File: src/rtl/dcf77_frame_decoder_if.sv
// Decoded-time bus from the DCF77 frame decoder to the display loop register,
// together with the decoder's status strobes.
interface dcf77_frame_decoder_if;
  logic [47:0] parallelInput;
  logic        flag_load;
  logic        frame_ok;
  logic        frame_err;
  logic        sec_pulse;

  modport master (output parallelInput, flag_load, frame_ok, frame_err, sec_pulse);
  modport slave  (input  parallelInput, flag_load, frame_ok, frame_err, sec_pulse);
endinterface

File: src/rtl/dcf77_frame_decoder.sv
// DCF77 minute-frame decoder: times pulses/gaps in ms, assembles the 59-bit frame,
// validates it at each minute marker and presents the BCD time/date word.
module dcf77_frame_decoder #(
  parameter int TICKS_PER_MS = 50000
) (
  input  logic                  qzt_clk,
  input  logic                  rst_n,
  input  logic                  dcf_in,
  dcf77_frame_decoder_if.master dout
);
  localparam int              PW      = (TICKS_PER_MS > 1) ? $clog2(TICKS_PER_MS) : 1;
  localparam logic [PW-1:0]   PRE_MAX = PW'(TICKS_PER_MS - 1);
  localparam logic [10:0]     DUR_MAX = 11'd2047;
  localparam logic [10:0]     MARK_MS = 11'd1500;
  localparam logic [47:0]     BLANK   = 48'hAAAA_AAAA_AAAA;

  typedef enum logic [1:0] {HUNT, PULSE, GAP} state_t;

  state_t        state_q, state_n;
  logic          dcf_p0, dcf_s, dcf_d;
  logic [PW-1:0] pre_cnt;
  logic [10:0]   dur_ms;
  logic [5:0]    bit_cnt;
  logic [58:0]   frame;
  logic          bad, synced;
  logic          rise, fall, ms_tick, bit_is_0, bit_is_1;
  logic          wr_bit, set_bad, clr_frame, set_sync, lost, do_eval, sec_hit;
  logic [47:0]   cand;
  logic          frame_valid;

  function automatic logic [10:0] sat_inc(input logic [10:0] v);
    return (v == DUR_MAX) ? v : v + 11'd1;
  endfunction

  function automatic logic bcd_valid(input logic [47:0] w);
    logic ok;
    ok = 1'b1;
    for (int i = 0; i < 12; i++)
      if (w[i*4 +: 4] > 4'd9) ok = 1'b0;
    if (w[15:8] > 8'h59) ok = 1'b0;
    if (w[23:16] > 8'h23) ok = 1'b0;
    if (w[31:24] == 8'h00 || w[31:24] > 8'h31) ok = 1'b0;
    if (w[39:32] == 8'h00 || w[39:32] > 8'h12) ok = 1'b0;
    return ok;
  endfunction

  assign rise     = dcf_s & ~dcf_d;
  assign fall     = ~dcf_s & dcf_d;
  assign ms_tick  = (pre_cnt == PRE_MAX);
  assign bit_is_0 = (dur_ms >= 11'd40)  && (dur_ms <= 11'd129);
  assign bit_is_1 = (dur_ms >= 11'd130) && (dur_ms <= 11'd250);

  assign cand = {frame[57:50], 3'b000, frame[49:45], 2'b00, frame[41:36],
                 2'b00, frame[34:29], 1'b0, frame[27:21], 8'h00};

  assign frame_valid = (bit_cnt == 6'd59) && !bad && !frame[0] && frame[20] &&
                       !(^frame[28:21]) && !(^frame[35:29]) && !(^frame[58:36]) &&
                       bcd_valid(cand);

  always_comb begin
    state_n   = state_q;
    wr_bit    = 1'b0;
    set_bad   = 1'b0;
    clr_frame = 1'b0;
    set_sync  = 1'b0;
    lost      = 1'b0;
    do_eval   = 1'b0;
    sec_hit   = 1'b0;
    unique case (state_q)
      HUNT: begin
        if (rise) begin
          state_n = PULSE;
          if (dur_ms >= MARK_MS) begin
            clr_frame = 1'b1;
            set_sync  = 1'b1;
          end
        end
      end
      PULSE: begin
        if (dur_ms == DUR_MAX) begin
          state_n = HUNT;
          lost    = 1'b1;
        end else if (fall) begin
          state_n = GAP;
          if (!bit_is_0 && !bit_is_1) set_bad = 1'b1;
          else if (bit_cnt == 6'd59)  set_bad = 1'b1;
          else                        wr_bit  = 1'b1;
        end
      end
      GAP: begin
        if (dur_ms == DUR_MAX) begin
          state_n = HUNT;
          lost    = 1'b1;
        end else if (rise) begin
          state_n = PULSE;
          sec_hit = 1'b1;
          if (dur_ms >= MARK_MS) begin
            clr_frame = 1'b1;
            // An unsynchronised marker only establishes sync; it never loads.
            if (synced) do_eval  = 1'b1;
            else        set_sync = 1'b1;
          end
        end
      end
      default: state_n = HUNT;
    endcase
  end

  always_ff @(posedge qzt_clk or negedge rst_n) begin
    if (!rst_n) begin
      dcf_p0  <= 1'b0;
      dcf_s   <= 1'b0;
      dcf_d   <= 1'b0;
      pre_cnt <= '0;
      dur_ms  <= '0;
      state_q <= HUNT;
      bit_cnt <= '0;
      frame   <= '0;
      bad     <= 1'b0;
      synced  <= 1'b0;
    end else begin
      dcf_p0  <= dcf_in;
      dcf_s   <= dcf_p0;
      dcf_d   <= dcf_s;
      pre_cnt <= ms_tick ? '0 : pre_cnt + 1'b1;
      if (rise || fall)  dur_ms <= '0;
      else if (ms_tick)  dur_ms <= sat_inc(dur_ms);
      state_q <= state_n;
      if (clr_frame) begin
        frame   <= '0;
        bit_cnt <= '0;
        bad     <= 1'b0;
      end else begin
        if (wr_bit) begin
          frame[bit_cnt] <= bit_is_1;
          bit_cnt        <= bit_cnt + 6'd1;
        end
        if (set_bad) bad <= 1'b1;
      end
      if (lost)          synced <= 1'b0;
      else if (set_sync) synced <= 1'b1;
    end
  end

  // Output stage: strobes and the loaded word are registered one cycle after the decision.
  always_ff @(posedge qzt_clk or negedge rst_n) begin
    if (!rst_n) begin
      dout.parallelInput <= BLANK;
      dout.flag_load     <= 1'b0;
      dout.frame_ok      <= 1'b0;
      dout.frame_err     <= 1'b0;
      dout.sec_pulse     <= 1'b0;
    end else begin
      dout.flag_load <= do_eval & frame_valid;
      dout.frame_err <= do_eval & ~frame_valid;
      dout.sec_pulse <= sec_hit;
      if (do_eval && frame_valid) dout.parallelInput <= cand;
      if (lost)         dout.frame_ok <= 1'b0;
      else if (do_eval) dout.frame_ok <= frame_valid;
    end
  end
endmodule

File: src/flat_wrapper.sv
// flat-port wrapper written by rule: the top's interface ports become plain ports
module dcf77_frame_decoder_flat 
#(
  parameter int TICKS_PER_MS = 50000
)
  (qzt_clk, rst_n, dcf_in, dout_parallelInput, dout_flag_load, dout_frame_ok, dout_frame_err, dout_sec_pulse);
  dcf77_frame_decoder_if dout_i ();
  input  logic qzt_clk;
  input  logic rst_n;
  input  logic dcf_in;
  output wire logic [$bits(dout_i.parallelInput)-1:0] dout_parallelInput;
  output wire logic [$bits(dout_i.flag_load)-1:0] dout_flag_load;
  output wire logic [$bits(dout_i.frame_ok)-1:0] dout_frame_ok;
  output wire logic [$bits(dout_i.frame_err)-1:0] dout_frame_err;
  output wire logic [$bits(dout_i.sec_pulse)-1:0] dout_sec_pulse;
  assign dout_parallelInput = dout_i.parallelInput;
  assign dout_flag_load = dout_i.flag_load;
  assign dout_frame_ok = dout_i.frame_ok;
  assign dout_frame_err = dout_i.frame_err;
  assign dout_sec_pulse = dout_i.sec_pulse;
  dcf77_frame_decoder #(.TICKS_PER_MS(TICKS_PER_MS)) u_core (.qzt_clk(qzt_clk), .rst_n(rst_n), .dcf_in(dcf_in), .dout(dout_i));
endmodule
File: config.mk
export PLATFORM = asap7
export DESIGN_NAME = dcf77_frame_decoder_flat
export DESIGN_NICKNAME = d
export VERILOG_FILES = /design/src/rtl/dcf77_frame_decoder_if.sv /design/src/rtl/dcf77_frame_decoder.sv /design/src/flat_wrapper.sv
export SDC_FILE = /design/constraint.sdc
export NUM_CORES = 1
export LEC_CHECK = 0
export ABC_AREA = 1
export ABC_CLOCK_PERIOD_IN_PS = 420
export BUFFER_PORTS_ARGS = -buffer_cell BUFx4_ASAP7_75t_R
export CORE_ASPECT_RATIO = 0.6
export CORE_MARGIN = 1
export CORE_UTILIZATION = 65
export CORNER = BC
export DETAILED_ROUTE_END_ITERATION = 12
export GPL_TIMING_DRIVEN = 0
export PLACE_DENSITY = 0.86
export REMOVE_ABC_BUFFERS = 1
export SLEW_MARGIN = 10
export SYNTH_ARGS = -nofsm -noshare
export SYNTH_HDL_FRONTEND = slang
export SYNTH_SLANG_ARGS = --single-unit
File: constraint.sdc
# times in ps, capacitances in fF
create_clock -name qzt_clk -period 420 [get_ports qzt_clk]
set_input_delay 42 -clock qzt_clk [delete_from_list [all_inputs] [get_ports qzt_clk]]
set_output_delay 42 -clock qzt_clk [all_outputs]
set_load 1 [all_outputs]
# After elaboration in Yosys (flattened, before gate mapping)
# Cells that the tools add are included.
totals:
  ff_bits: 144
  latchBits: 0
  mem_bits_rw: 0
  romBits: 0
  input_bits: 3
  output_inout_bits: 52
  word_cells: 153
  mem_count: 0
op_classes:
  addsub: 3
  n_mul: 0
  div: 0
  magnitude_cmp: 21
  n_eq_ne: 7
  shift: 0
  mux: 65
  bitwise_logic: 7
  n_reduce_logical: 35
ops:
  columns: ["operator", "n"]
  rows:
  - ["$mux W59", 2]
  - ["$bwmux W59", 1]
  - ["$mux W1", 48]
  - ["$mux W11", 3]
  - ["$gt A4 B4 Y1 const B", 6]
  - ["$reduce_xor A23 Y1", 1]
  - ["$le A11 B8 Y1 const B", 2]
  - ["$add A16 B1 Y16 const B", 1]
  - ["$eq A16 B16 Y1 const B", 1]
  - ["$logic_not A8 Y1", 2]
  - ["$mux W16", 1]
  - ["$gt A6 B6 Y1 const B", 2]
  - ["$logic_and A1 B1 Y1", 12]
  - ["$mux W6", 2]
  - ["$add A11 B1 Y11 const B", 1]
  - ["$eq A11 B11 Y1 const B", 1]
  - ["$ge A11 B11 Y1 const B", 1]
  - ["$ge A11 B6 Y1 const B", 1]
  - ["$ge A11 B8 Y1 const B", 1]
  - ["$reduce_bool A2 Y1", 5]
  - ["$gt A2 B4 Y1 const B", 2]
  - ["$mux W2", 4]
  - ["$reduce_xor A8 Y1", 1]
  - ["$gt A7 B7 Y1 const B", 1]
  - ["22 further kinds", 36]

# Longest topological paths before layout
# Gate-level depths: netlist of the first run.
logic_depth:
  ltp_word: 18
  ltp_mapped: 13
  ltp_nobuf: 12

# Least setup slack after synthesis of the first run
# OpenSTA, ideal clock, no wires.
synth_timing:
  path_kind: "flip-flop to flip-flop"
  from: "reg u_core.dur_ms[1]"
  to: "reg u_core.frame[20]"
  setup_time_ps: 15.3
  arrival_time_ps: 258.0
  t_required_ps: 404.7
  slack_ps: 146.7
  stages_incl_launch_ff: 14
  n_path_buf: 2
  period_less_slack_ps: 273.3
  path_cell_list: "DFFASRHQNx1 > INVx1 > AND3x1 > BUFx3 > NAND2x2 > NOR2x1 > AND2x2 > NOR2x1 > NAND2x1 > NOR2x1 > INVx1 > BUFx3 > OAI21x1 > OAI21x1"
synth_between:
  elab_chain_cells: 9
  elab_cells_between_ends: 23
  classes_between: "order compare (5); eq/ne (1); mux (11); reduce/logical (6)"
synth_rtl:
  columns: ["item", "line_no", "source"]
  rows:
  - ["start: declaration", "dcf77_frame_decoder.sv:22", "logic [10:0] dur_ms;"]
  - ["start signal: assignment", "dcf77_frame_decoder.sv:127", "else if (ms_tick) dur_ms <= sat_inc(dur_ms);"]
  - ["$ge A11 B6 Y1, or another cell as far along", "dcf77_frame_decoder.sv:50", "assign bit_is_0 = (dur_ms >= 11'd40) && (dur_ms <= 11'd129);"]
  - ["$logic_and A1 B1 Y1, on equally long branches", "dcf77_frame_decoder.sv:50, dcf77_frame_decoder.sv:51", null]
  - ["$logic_not A1 Y1", "dcf77_frame_decoder.sv:85", "if (!bit_is_0 && !bit_is_1) set_bad = 1'b1;"]
  - ["$logic_and A1 B1 Y1", "dcf77_frame_decoder.sv:85", null]
  - ["$mux W1", "dcf77_frame_decoder.sv:85", null]
  - ["$mux W1", "dcf77_frame_decoder.sv:83", "end else if (fall) begin"]
  - ["$mux W1", "dcf77_frame_decoder.sv:80", "if (dur_ms == DUR_MAX) begin"]
  - ["$mux W1", "dcf77_frame_decoder.sv:69", "unique case (state_q)"]
  - ["$reduce_bool A2 Y1 (no source line)", null, null]
  - ["end signal: indexed assignment", "dcf77_frame_decoder.sv:135", "frame[bit_cnt] <= bit_is_1;"]
  - ["end: declaration", "dcf77_frame_decoder.sv:24", "logic [58:0] frame;"]
# Several ways; a longest one is shown, not always the timed one. The select of a mux whose other input is x is not followed.
# A chain may end at the register's enable or synchronous reset.

# Final worst setup path of the first run
layout_timing:
  from: "reg u_core.dur_ms[1]"
  to: "reg, netlist name u_core.dout.frame_ok"
layout_between:
  elab_chain_cells: 6
  elab_cells_between_ends: 10
  classes_between: "order compare (1); eq/ne (1); mux (7); reduce/logical (1)"
layout_rtl:
  columns: ["item", "line_no", "source"]
  rows:
  - ["$ge A11 B11 Y1", "dcf77_frame_decoder.sv:97", "if (dur_ms >= MARK_MS) begin"]
  - ["$mux W1", "dcf77_frame_decoder.sv:97", null]
  - ["$mux W1", "dcf77_frame_decoder.sv:94", "end else if (rise) begin"]
  - ["$mux W1", "dcf77_frame_decoder.sv:91", "if (dur_ms == DUR_MAX) begin"]
  - ["$mux W1", "dcf77_frame_decoder.sv:69", null]
  - ["$reduce_bool A2 Y1 (no source line)", null, null]
# Several ways; a longest one is shown, not always the timed one.

==> results of run 1 <==
[stage by stage]
stage	hold WS [ps]	TNS [ps]	setup slack (ps)
5_1_grt	5.76	0	2.40
6_report	6.64	0	15.6
4_1_cts	6.57	0	0.154
3_5_place_dp	33.0	-1181	-71.0
3_3_place_gp	32.6	-8465	-194
2_1_floorplan	16.2	-2506	-99.5
[flip-flops by register name, summed over array words and instances, names as in the netlist]
register	count
u_core.frame	40
u_core.dout.parallelInput	33
u_core.pre_cnt	16
u_core.dur_ms	11
u_core.bit_cnt	6
u_core.state_q	2
u_core.bad	1
u_core.dcf_d	1
u_core.dcf_p0	1
u_core.dcf_s	1
u_core.dout.flag_load	1
u_core.dout.frame_err	1
u_core.dout.frame_ok	1
u_core.dout.sec_pulse	1
u_core.synced	1
[Yosys cell counts (all sizes together), types with 4 or more instances]
library cell,instances
AND2,43
AND3,33
AND4,4
AO21,41
AOI21,16
BUF,52
DFFASRHQN,117
INV,121
NAND2,137
NAND3,64
NOR2,58
OA21,8
OAI21,81
XNOR2,7
XOR2,44
[report_power, final]
| group | internal, mW | total (mW) | switching, mW |
|---|---|---|---|
| registers | 0.252 | 0.259 | 0.00777 |
| clock network | 0.313 | 0.493 | 0.179 |
| logic | 0.0221 | 0.0675 | 0.0453 |
| total | 0.587 | 0.820 | 0.233 |
[kinds of logic after synthesis]
logic type	Yosys count
DFF	117
AOI/OAI and AO/OA	153
other	2
and+or+nand+nor	346
buffers and inverters	173
xor gates and xnor gates	51
[final cells by class]
type,instances,area [sq um],area share (%)
flip-flops and latches,117,44.4,34.1
multi-input cells,551,60.3,46.4
well taps,74,2.16,1.66
inverters,121,5.34,4.10
repair buffers,59,7.38,5.67
clock inverters,6,0.481,0.370
tie cells,124,5.42,4.17
clock buffers,25,4.68,3.60
[worst paths after layout]
| path | start | to | slack [ps] | depth (start not counted) |
|---|---|---|---|---|
| setup / recovery | u_core.dur_ms[1]$_DFFE_PN0P_ | u_core.dout.frame_ok$_DFFE_PN0P_ | 16 | 10 |
| hold reg to reg | u_core.dcf_p0$_DFF_PN0_ | u_core.dcf_s$_DFF_PN0_ | 30 | 1 |
| max in group asynchronous | rst_n | u_core.dout.parallelInput[11]$_DFFE_PN1P_ | 290 | 3 |
| setup reg to reg | u_core.dur_ms[1]$_DFFE_PN0P_ | u_core.dout.frame_ok$_DFFE_PN0P_ | 16 | 10 |
| hold / removal | dcf_in | u_core.dcf_p0$_DFF_PN0_ | 7 | 3 |
| min in group asynchronous | rst_n | u_core.dur_ms[0]$_DFFE_PN0P_ | 7 | 2 |
[cells in the final DEF, fill, tap and decap left out, drive strengths merged, types with 2 or more instances in the layout]
cell type	synthesis	routed
AND2	43	43
AND3	33	33
AND4	4	4
AND5	2	2
AO21	41	41
AOI21	16	16
BUF	52	84
DFFASRHQN	117	117
INV	121	127
NAND2	137	137
NAND3	64	64
NOR2	58	58
OA21	8	8
OAI21	81	82
OAI22	3	3
OR4	3	3
TIEHI	1	117
TIELO	1	7
XNOR2	7	7
XOR2	44	44
[layer usage]
metal,global-route usage [%],vias up
M6,0,0
M3,20.9,519
M2,28.0,4111
M1,-,2819
M5,1.81,0
M7,0,-
M4,3.42,33
[what timing repair did]
action / 4_1_cts / 5_1_grt
hold buffers: 2 / 1
pin swaps: 1 / 0
endpoints found under the hold margin: 1 / 4
setup endpoints to repair: 44 / 13
gates resized for setup: 0 / 2
cloned: 1 / 0
[worst min-delay path, stage by stage]
cell   delay, ps
BUFx2         10
BUFx4         17
BUFx2         13
==> results.toml, run 1 <==
[synthesis]
syn_avg_cell_area_sq_um = 0.135
synth_seq_cells = 117
ys_seq_area_share_pct = 39.0
synthAdderAreaFrac_pct = 0
yosys-top-cells-area = "DFFASRHQNx1 39%, NAND2x1 10%, NAND3x1 9.0%"
synth_xor_area_share_pct = 7.18
yosys.area_share.simple_pct = 31.0
synth_comb_area_leader = "simple AND/OR/NAND/NOR gates"
syn-cell-area_sq_um = 114
ys.flop_type = "DFFASRHQNx1"
synthCells = 842
synth_top_area_share_pct = 39.0
synth-async-reset-ratio_pct = 100
yosys.area.top_type = "DFFASRHQNx1"
synth.distinct_cells = 30
synth_compound_area_share_pct = 14.7
yosys_warnings = 1

[grt]
grt_use_total_pct = 11.0
grt_pass1_vias = 6764
grt_overflow_total = 0
grt_max_degree = 118
grt_pass1_wl_microns = 3310

[routing]
dr.max_layer_used = "M5"
antenna_left = 0
drc = 0
m2Wirelength_microns = 784
viasPerCell = 6.95
vias = 7482
wl_m3_microns = 941
routed_wl_microns = 2020
wl_per_cell_microns = 1.88
drt_first_iter_violations = 130
dr.pass1.iters = 4
m4_length_microns = 269

[cells_and_area]
design_area_sq_um = 130
fillers = 820
n_antenna_cell = 0
final_util_pct = 76.6
fin_nets = 994
areaGrowthSynthToFinish_pct = 14.3
final_cells = 1077
layout-drive-gt1-share_pct = 20.0

[clock_network]
clock-root-buffer = "BUFx4"
clkSlewWorstSetupHoldPaths_ps = 11
htreeDepth = 4
cts_buffers = 17
postCtsSetupRepairBufs = 0
clk_latency_ps = 64
cts_sinks = 117
cts_tree = "built"
cts_max_path_buffers = 2

[sta]
max_clock_freq_ghz = 2.47
slew_headroom_pct = 13.7
fin_skew_ps = 6.20
final_max_slew_viol_count = 0
tightest_slew_ps = 276
fin_crit_ps = 404
setup_viol = 0
fin_crit_sh_pct = 96.3
rsz0062_at_grt = "no"
finalHoldViolations = 0

[die]
rows = 37
io_pins = 55
core_sq_um = 170
die_h_microns = 12.3
initial_core_util_pct = 67.0
die-area_sq_um = 234
fp.dieW_microns = 19.1

[hold_path]
worstHoldPathType = "input port to register"

[setup_path]
cp-start-kind = "register"
critPathMostFrequentCell = "NOR2x1"
path_cells = "INVx1 -> AND3x1 -> NAND2x2 -> NOR2x1 -> AOI21x1 -> AND3x2 -> BUFx16f -> INVx2 -> NOR2x1 -> NOR2x1"
slowest_stage = "INVx2"
worstPathMaxFanout = 34
critical_path_class = "register to register"
arrival_ps = 452
cp.required_ps = 467
crit_buf_inv = 3
slowest_delay_ps = 77
critical_path.endpoint_type = "register"
cp_top_family = "simple AND/OR/NAND/NOR gates"

[placed_design]
dp_hpwl_microns = 1420
placed_area_sq_um = 124
dp.cells = 1041
portBuffers = 47
globalplace.congestion = 0.562

[pwr]
power_mw = 0.820
ir_drop_uv = 2970
p_per_area_nw_per_um2 = 6300
p_leak_nw = 71.6

[run_status]
outcome = "finished, final reports clean"

[job]
maxCapViolCount = 0
Note: power is estimated with default switching activity, not from simulation.
==> run 2: changes to the inputs <==
Settings changed: ABC_AREA 1 to default, PLACE_DENSITY 0.86 to 0.87.
==> run 2 against run 1 <==
The run now ends with negative hold slack, max-slew violations unresolved. Critical endpoint is now u_core.dout.parallelInput[47]$_DFFE_PN1P_. Wire length grew 2.0%. Largest cell class unchanged. Utilization shrank 3.3 points. Cell area shrank 10%. Clock skew shrank 1.4 ps. Power shrank 5.8%.
==> results.toml, run 2 <==
[cells_and_area]
areaGrowthSynthToFinish_pct = 11.2
final_cell_mix = "117 x DFFASRHQNx1, 117 x TIEHIx1, 90 x INVx1"
fin_nets = 824
layout-drive-gt1-share_pct = 27.1
largest_reg_flops = 40
top_regs = "u_core.frame: 40 flops, u_core.dout.parallelInput: 33 flops, u_core.pre_cnt: 16 flops"
final_util_pct = 73.3
n_antenna_cell = 0
largest-register = "u_core.frame"

[synthesis]
syn_avg_cell_area_sq_um = 0.149
ys_seq_area_share_pct = 42.3
synth_seq_cells = 117
yosysMostFrequentCell = "DFFASRHQNx1"
synth_top_area_share_pct = 42.3
synth-async-reset-ratio_pct = 100
yosys-top-cells-area = "DFFASRHQNx1 42%, OR5x1 7.7%, XNOR2x2 6.9%"
yosys_warnings = 1
ys.flop_type = "DFFASRHQNx1"
synth.distinct_cells = 38
synthCells = 702
yosys.area.top_type = "DFFASRHQNx1"
syn-cell-area_sq_um = 105
yosys-top-cells-count = "117 x DFFASRHQNx1, 90 x INVx1, 69 x OR5x1, 52 x BUFx2, 49 x AO21x1"

[routing]
drt_first_iter_violations = 211
wl_per_cell_microns = 2.27
drc = 0
routed_wl_microns = 2060
viasPerCell = 8.28
antenna_left = 0
vias = 7504
dr.pass1.iters = 4

[placed_design]
globalplace.congestion = 0.614
dp_hpwl_microns = 1370
portBuffers = 47

[setup_path]
cp.required_ps = 474
arrival_ps = 454
cp-start-kind = "register"
path_cells = "OR3x1 -> OR5x1 -> AND5x2 -> NAND3x2 -> INVx2 -> AND3x2 -> OA211x2"
reg2reg_depth = 7
critical_path.endpoint_type = "register"
crit_start = "u_core.dur_ms[2]$_DFFE_PN0P_"
slowest_delay_ps = 63
r2r-start = "u_core.dur_ms[2]$_DFFE_PN0P_"
slowest_stage = "DFFASRHQNx1"
critPathCapture = "u_core.dout.parallelInput[47]$_DFFE_PN1P_"
r2r_slack_ps = 20
timing.rr.end = "u_core.dout.parallelInput[47]$_DFFE_PN1P_"
worstPathMaxFanout = 67
critical_path_class = "register to register"

[grt]
grt_pass1_vias = 6696
grt_use_total_pct = 11.7
grt_overflow_total = 0
grt_max_degree = 118
grt_pass1_wl_microns = 3330

[sta]
fin_crit_sh_pct = 95.2
setup_viol = 0
max_clock_freq_ghz = 2.50
fin_crit_ps = 400
finalHoldViolations = 2
slew_headroom_pct = -17.3
setup_tns_ps = 0
final_max_slew_viol_count = 56
fin_skew_ps = 4.84
rsz0062_at_grt = "no"
hold_ws_ps = -0.902
tightest_slew_ps = 375

[clock_network]
cts_sinks = 117
clkSlewWorstSetupHoldPaths_ps = 11
postCtsSetupRepairBufs = 0
cts_tree = "built"
cts_buffers = 17
cts_max_path_buffers = 2
htreeDepth = 4
clock-root-buffer = "BUFx4"
clk_latency_ps = 62

[pwr]
p_leak_nw = 59.2
ir_drop_uv = 4110
p_per_area_nw_per_um2 = 6620

[die]
initial_core_util_pct = 66.0
io_pins = 55
die_h_microns = 11.8
core_sq_um = 159
die-area_sq_um = 218
fp.dieW_microns = 18.4
rows = 36

[job]
maxCapViolCount = 0

[hold_path]
worstHoldPathType = "input port to async pin"

[run_status]
outcome = "finished, violations left"
violations = "negative hold slack, max-slew violations"
==> run 2: worst max-delay path, delay by kind of cell (launching register included) <==
| family | cells | cell delay, ps |
|---|---|---|
| buf+inv | 1 | 14 |
| compound gates | 1 | 40 |
| flops | 1 | 63 |
| simple gates | 5 | 226 |
==> run 2: cell type report <==
| type | instances | area (sq um) |
|---|---|---|
| Multi-Input combinational cell | 418 | 50.0 |
| Sequential cell | 117 | 44.4 |
| Fill cell | 680 | 42.4 |
| Timing Repair Buffer | 51 | 5.47 |
| Tie cell | 124 | 5.42 |
| Clock buffer | 23 | 4.39 |
| Inverter | 92 | 4.05 |
| Tap cell | 72 | 2.10 |
| Clock inverter | 9 | 0.787 |
==> run 2: layer usage <==
| layer | wire [microns] | GRT usage [%] | vias up | part of all wire, % |
|---|---|---|---|---|
| M7 | 0 | 0 | - | 0 |
| M5 | 45 | 2.76 | 2 | 2.2 |
| M3 | 989 | 22.7 | 723 | 48 |
| M6 | 3 | 0 | 0 | 0.15 |
| M4 | 311 | 2.79 | 60 | 15 |
| M2 | 711 | 29.3 | 4098 | 34 |
| M1 | - | - | 2621 | - |
==> run 2: cell families after synthesis <==
kind of cell / share of synthesized area, %
flops: 42.3
buf+inv: 9.92
compound gates: 17.5
other cells: 0.0834
xor+xnor: 9.48
simple gates: 20.8
==> run 2: worst min-delay path by stage <==
stage	cells after the start	to	start	slack [ps]
2_1_floorplan	0	u_core.dout.parallelInput[11]$_DFFE_PN1P_	rst_n	16
3_3_place_gp	1	u_core.dcf_s$_DFF_PN0_	u_core.dcf_p0$_DFF_PN0_	32
3_5_place_dp	1	u_core.dcf_s$_DFF_PN0_	u_core.dcf_p0$_DFF_PN0_	32
4_1_cts	3	u_core.dcf_p0$_DFF_PN0_	dcf_in	10
5_1_grt	3	u_core.dcf_p0$_DFF_PN0_	dcf_in	9
6_report	1	u_core.dout.parallelInput[44]$_DFFE_PN0P_	rst_n	-0.9
==> run 2: power breakdown <==
part	switching, mW	internal, mW
Sequential	0.00420	0.238
Combinational	0.0261	0.00786
Clock	0.193	0.302
Total	0.223	0.548
==> run 2: through the flow <==
| stage | hold slack [ps] | setup WS [ps] | instances | cell area (sq um) | power (mW) |
|---|---|---|---|---|---|
| 3_3_place_gp | 31.6 | 56.8 | 870 | 111 | 0.279 |
| 4_1_cts | 10.0 | 45.0 | 904 | 116 | 0.771 |
| 2_1_floorplan | 16.2 | 88.8 | 751 | 104 | 0.269 |
| 5_1_grt | 9.05 | 20.6 | 906 | 117 | 0.790 |
| 6_report | -0.902 | 20.1 | 906 | 117 | 0.772 |
| 3_5_place_dp | 32.2 | 52.6 | 870 | 111 | 0.280 |
==> run 2: repair_timing <==
item	CTS	global route
endpoints found under the hold margin	1	0
resized for setup	0	0
hold buffers	2	0
==> run 3: changes to the inputs <==
Settings changed: CELL_PAD_IN_SITES_DETAIL_PLACEMENT from default to 1, CELL_PAD_IN_SITES_GLOBAL_PLACEMENT from default to 1, CORE_UTILIZATION 65 to 32, PLACE_DENSITY 0.87 to default, PLACE_DENSITY_LB_ADDON from default to 0.1.
==> run 3 against run 2 <==
Largest power group unchanged. Via count down 3.8%. The run now ends clean. Utilization down 36 points. Flip-flop and latch count unchanged. Die area up 87%. Wire length up 12%. Non-clock buffer count down 1. Power up 22%.
==> results.toml, run 3 (synthesized netlist as in run 2, its figures left out) <==
[run_status]
outcome = "finished, final reports clean"

[cells_and_area]
final_cells = 934
fillers = 1775
top_regs = "u_core.frame: 40 flops, u_core.dout.parallelInput: 33 flops, u_core.pre_cnt: 16 flops"
final_cell_mix = "117 x DFFASRHQNx1, 117 x TIEHIx1, 90 x INVx1"
largest_reg_flops = 40
ff_latch_area_sq_um = 44.4
multi_input_area_sq_um = 50.1
largest-register = "u_core.frame"
design_area_sq_um = 119
areaGrowthSynthToFinish_pct = 13.7
n_antenna_cell = 0
layout-drive-gt1-share_pct = 27.0
fin_nets = 823

[grt]
gr-usage-m2_pct = 16.8
grt_use_total_pct = 7.04
grt_pass1_wl_microns = 3610
grt_max_degree = 118
grt_overflow_total = 0
m4_usage_pct = 2.08
m3_usage_pct = 13.7
grt_busiest_layer = "M2"
grt_pass1_vias = 6824

[sta]
finalHoldViolations = 0
rsz0062_at_grt = "no"
max_clock_freq_ghz = 2.56
slew_headroom_pct = 13.0
fin_skew_ps = 5.32
setup_viol = 0
fin_crit_sh_pct = 92.9
setup_tns_ps = 0
final_max_slew_viol_count = 0
fin_crit_ps = 390
tightest_slew_ps = 279

[clock_network]
cts_sinks = 117
cts_max_path_buffers = 2
clock-root-buffer = "BUFx8"
cts_tree = "built"
clkSlewWorstSetupHoldPaths_ps = 9
htreeDepth = 4
ctsResizeCount = 0
cts_buffers = 17
clk_latency_ps = 60

[die]
initial_core_util_pct = 32.7
die-area_sq_um = 407
io_pins = 55
core_sq_um = 321
fp.dieW_microns = 25.4
die_h_microns = 16.0
rows = 51

[setup_path]
cp-start-kind = "register"
arrival_ps = 442
r2r-start = "u_core.dur_ms[2]$_DFFE_PN0P_"
worstPathMaxFanout = 49
cp.required_ps = 471
crit_start = "u_core.dur_ms[2]$_DFFE_PN0P_"
critical_path_class = "register to register"
critical_path.endpoint_type = "register"

[hold_path]
hp-start = "dcf_in"
worstHoldPathType = "input port to register"

[pwr]
p_per_area_nw_per_um2 = 7890
ir_drop_uv = 3590
p_leak_nw = 61.0

[routing]
vias = 7218
drc = 0
viasPerCell = 7.73
routed_wl_microns = 2310
dr.pass1.iters = 4
drt_first_iter_violations = 99
antenna_left = 0
wl_per_cell_microns = 2.47

[placed_design]
globalplace.congestion = 0.556
dp.cells = 900
portBuffers = 47
dp_hpwl_microns = 1520
placed_area_sq_um = 112

[job]
maxCapViolCount = 0
## run 3: per-layer routing
layer	share of wire, %	routed length (microns)
M2	44	1030
M3	48	1120
M4	4.8	111
M5	2.3	53
M6	0	0
M7	0	0
## run 3: final cells by class
cell class | count | area share, %
Tap cell | 102 | 2.49
Inverter | 92 | 3.40
Clock inverter | 6 | 0.391
Timing Repair Buffer | 50 | 4.41
Sequential cell | 117 | 37.2
Multi-Input combinational cell | 418 | 42.0
Clock buffer | 25 | 5.56
Tie cell | 124 | 4.55
## run 3: where the power goes
group          switching (mW)  internal (mW)
logic                  0.0259        0.00784
clock network           0.211          0.453
registers             0.00395          0.239
total                   0.241          0.700
## run 3: critical path: stages (launching register included)
cell and delay [ps]:
DFFASRHQNx1 62, OR3x1 36, OR5x1 53, OA211x2 95, AO21x1 44, AND2x4 20, AND3x2 21, AO21x1 19
## run 3: final timing paths
path,slack (ps),end,cells past startpoint
worst max-delay path,30,u_core.frame[28]$_DFFE_PN0P_,7
worst min-delay path,11,u_core.dcf_p0$_DFF_PN0_,3
worst max register to register,30,u_core.frame[28]$_DFFE_PN0P_,7
worst min register to register,33,u_core.dcf_s$_DFF_PN0_,1
max in group asynchronous,281,u_core.dout.parallelInput[47]$_DFFE_PN1P_,1
min in group asynchronous,12,u_core.dout.parallelInput[20]$_DFFE_PN0P_,1
## run 3: metrics by stage
step	util, %	worst slack [ps]	total power, mW	hold WS (ps)
global route	37.1	18.1	0.970	6.15
detailed placement	34.8	41.4	0.281	33.7
global placement	34.8	47.7	0.280	33.2
finish	37.1	29.7	0.941	10.8
floorplan	-	88.8	0.269	16.2
CTS	37.0	35.8	0.952	6.61
## run 3: repair_timing
item                                   4_1_cts  5_1_grt
setup buffers                                0        0
endpoints found under the hold margin        1        0
hold buffers                                 2        0
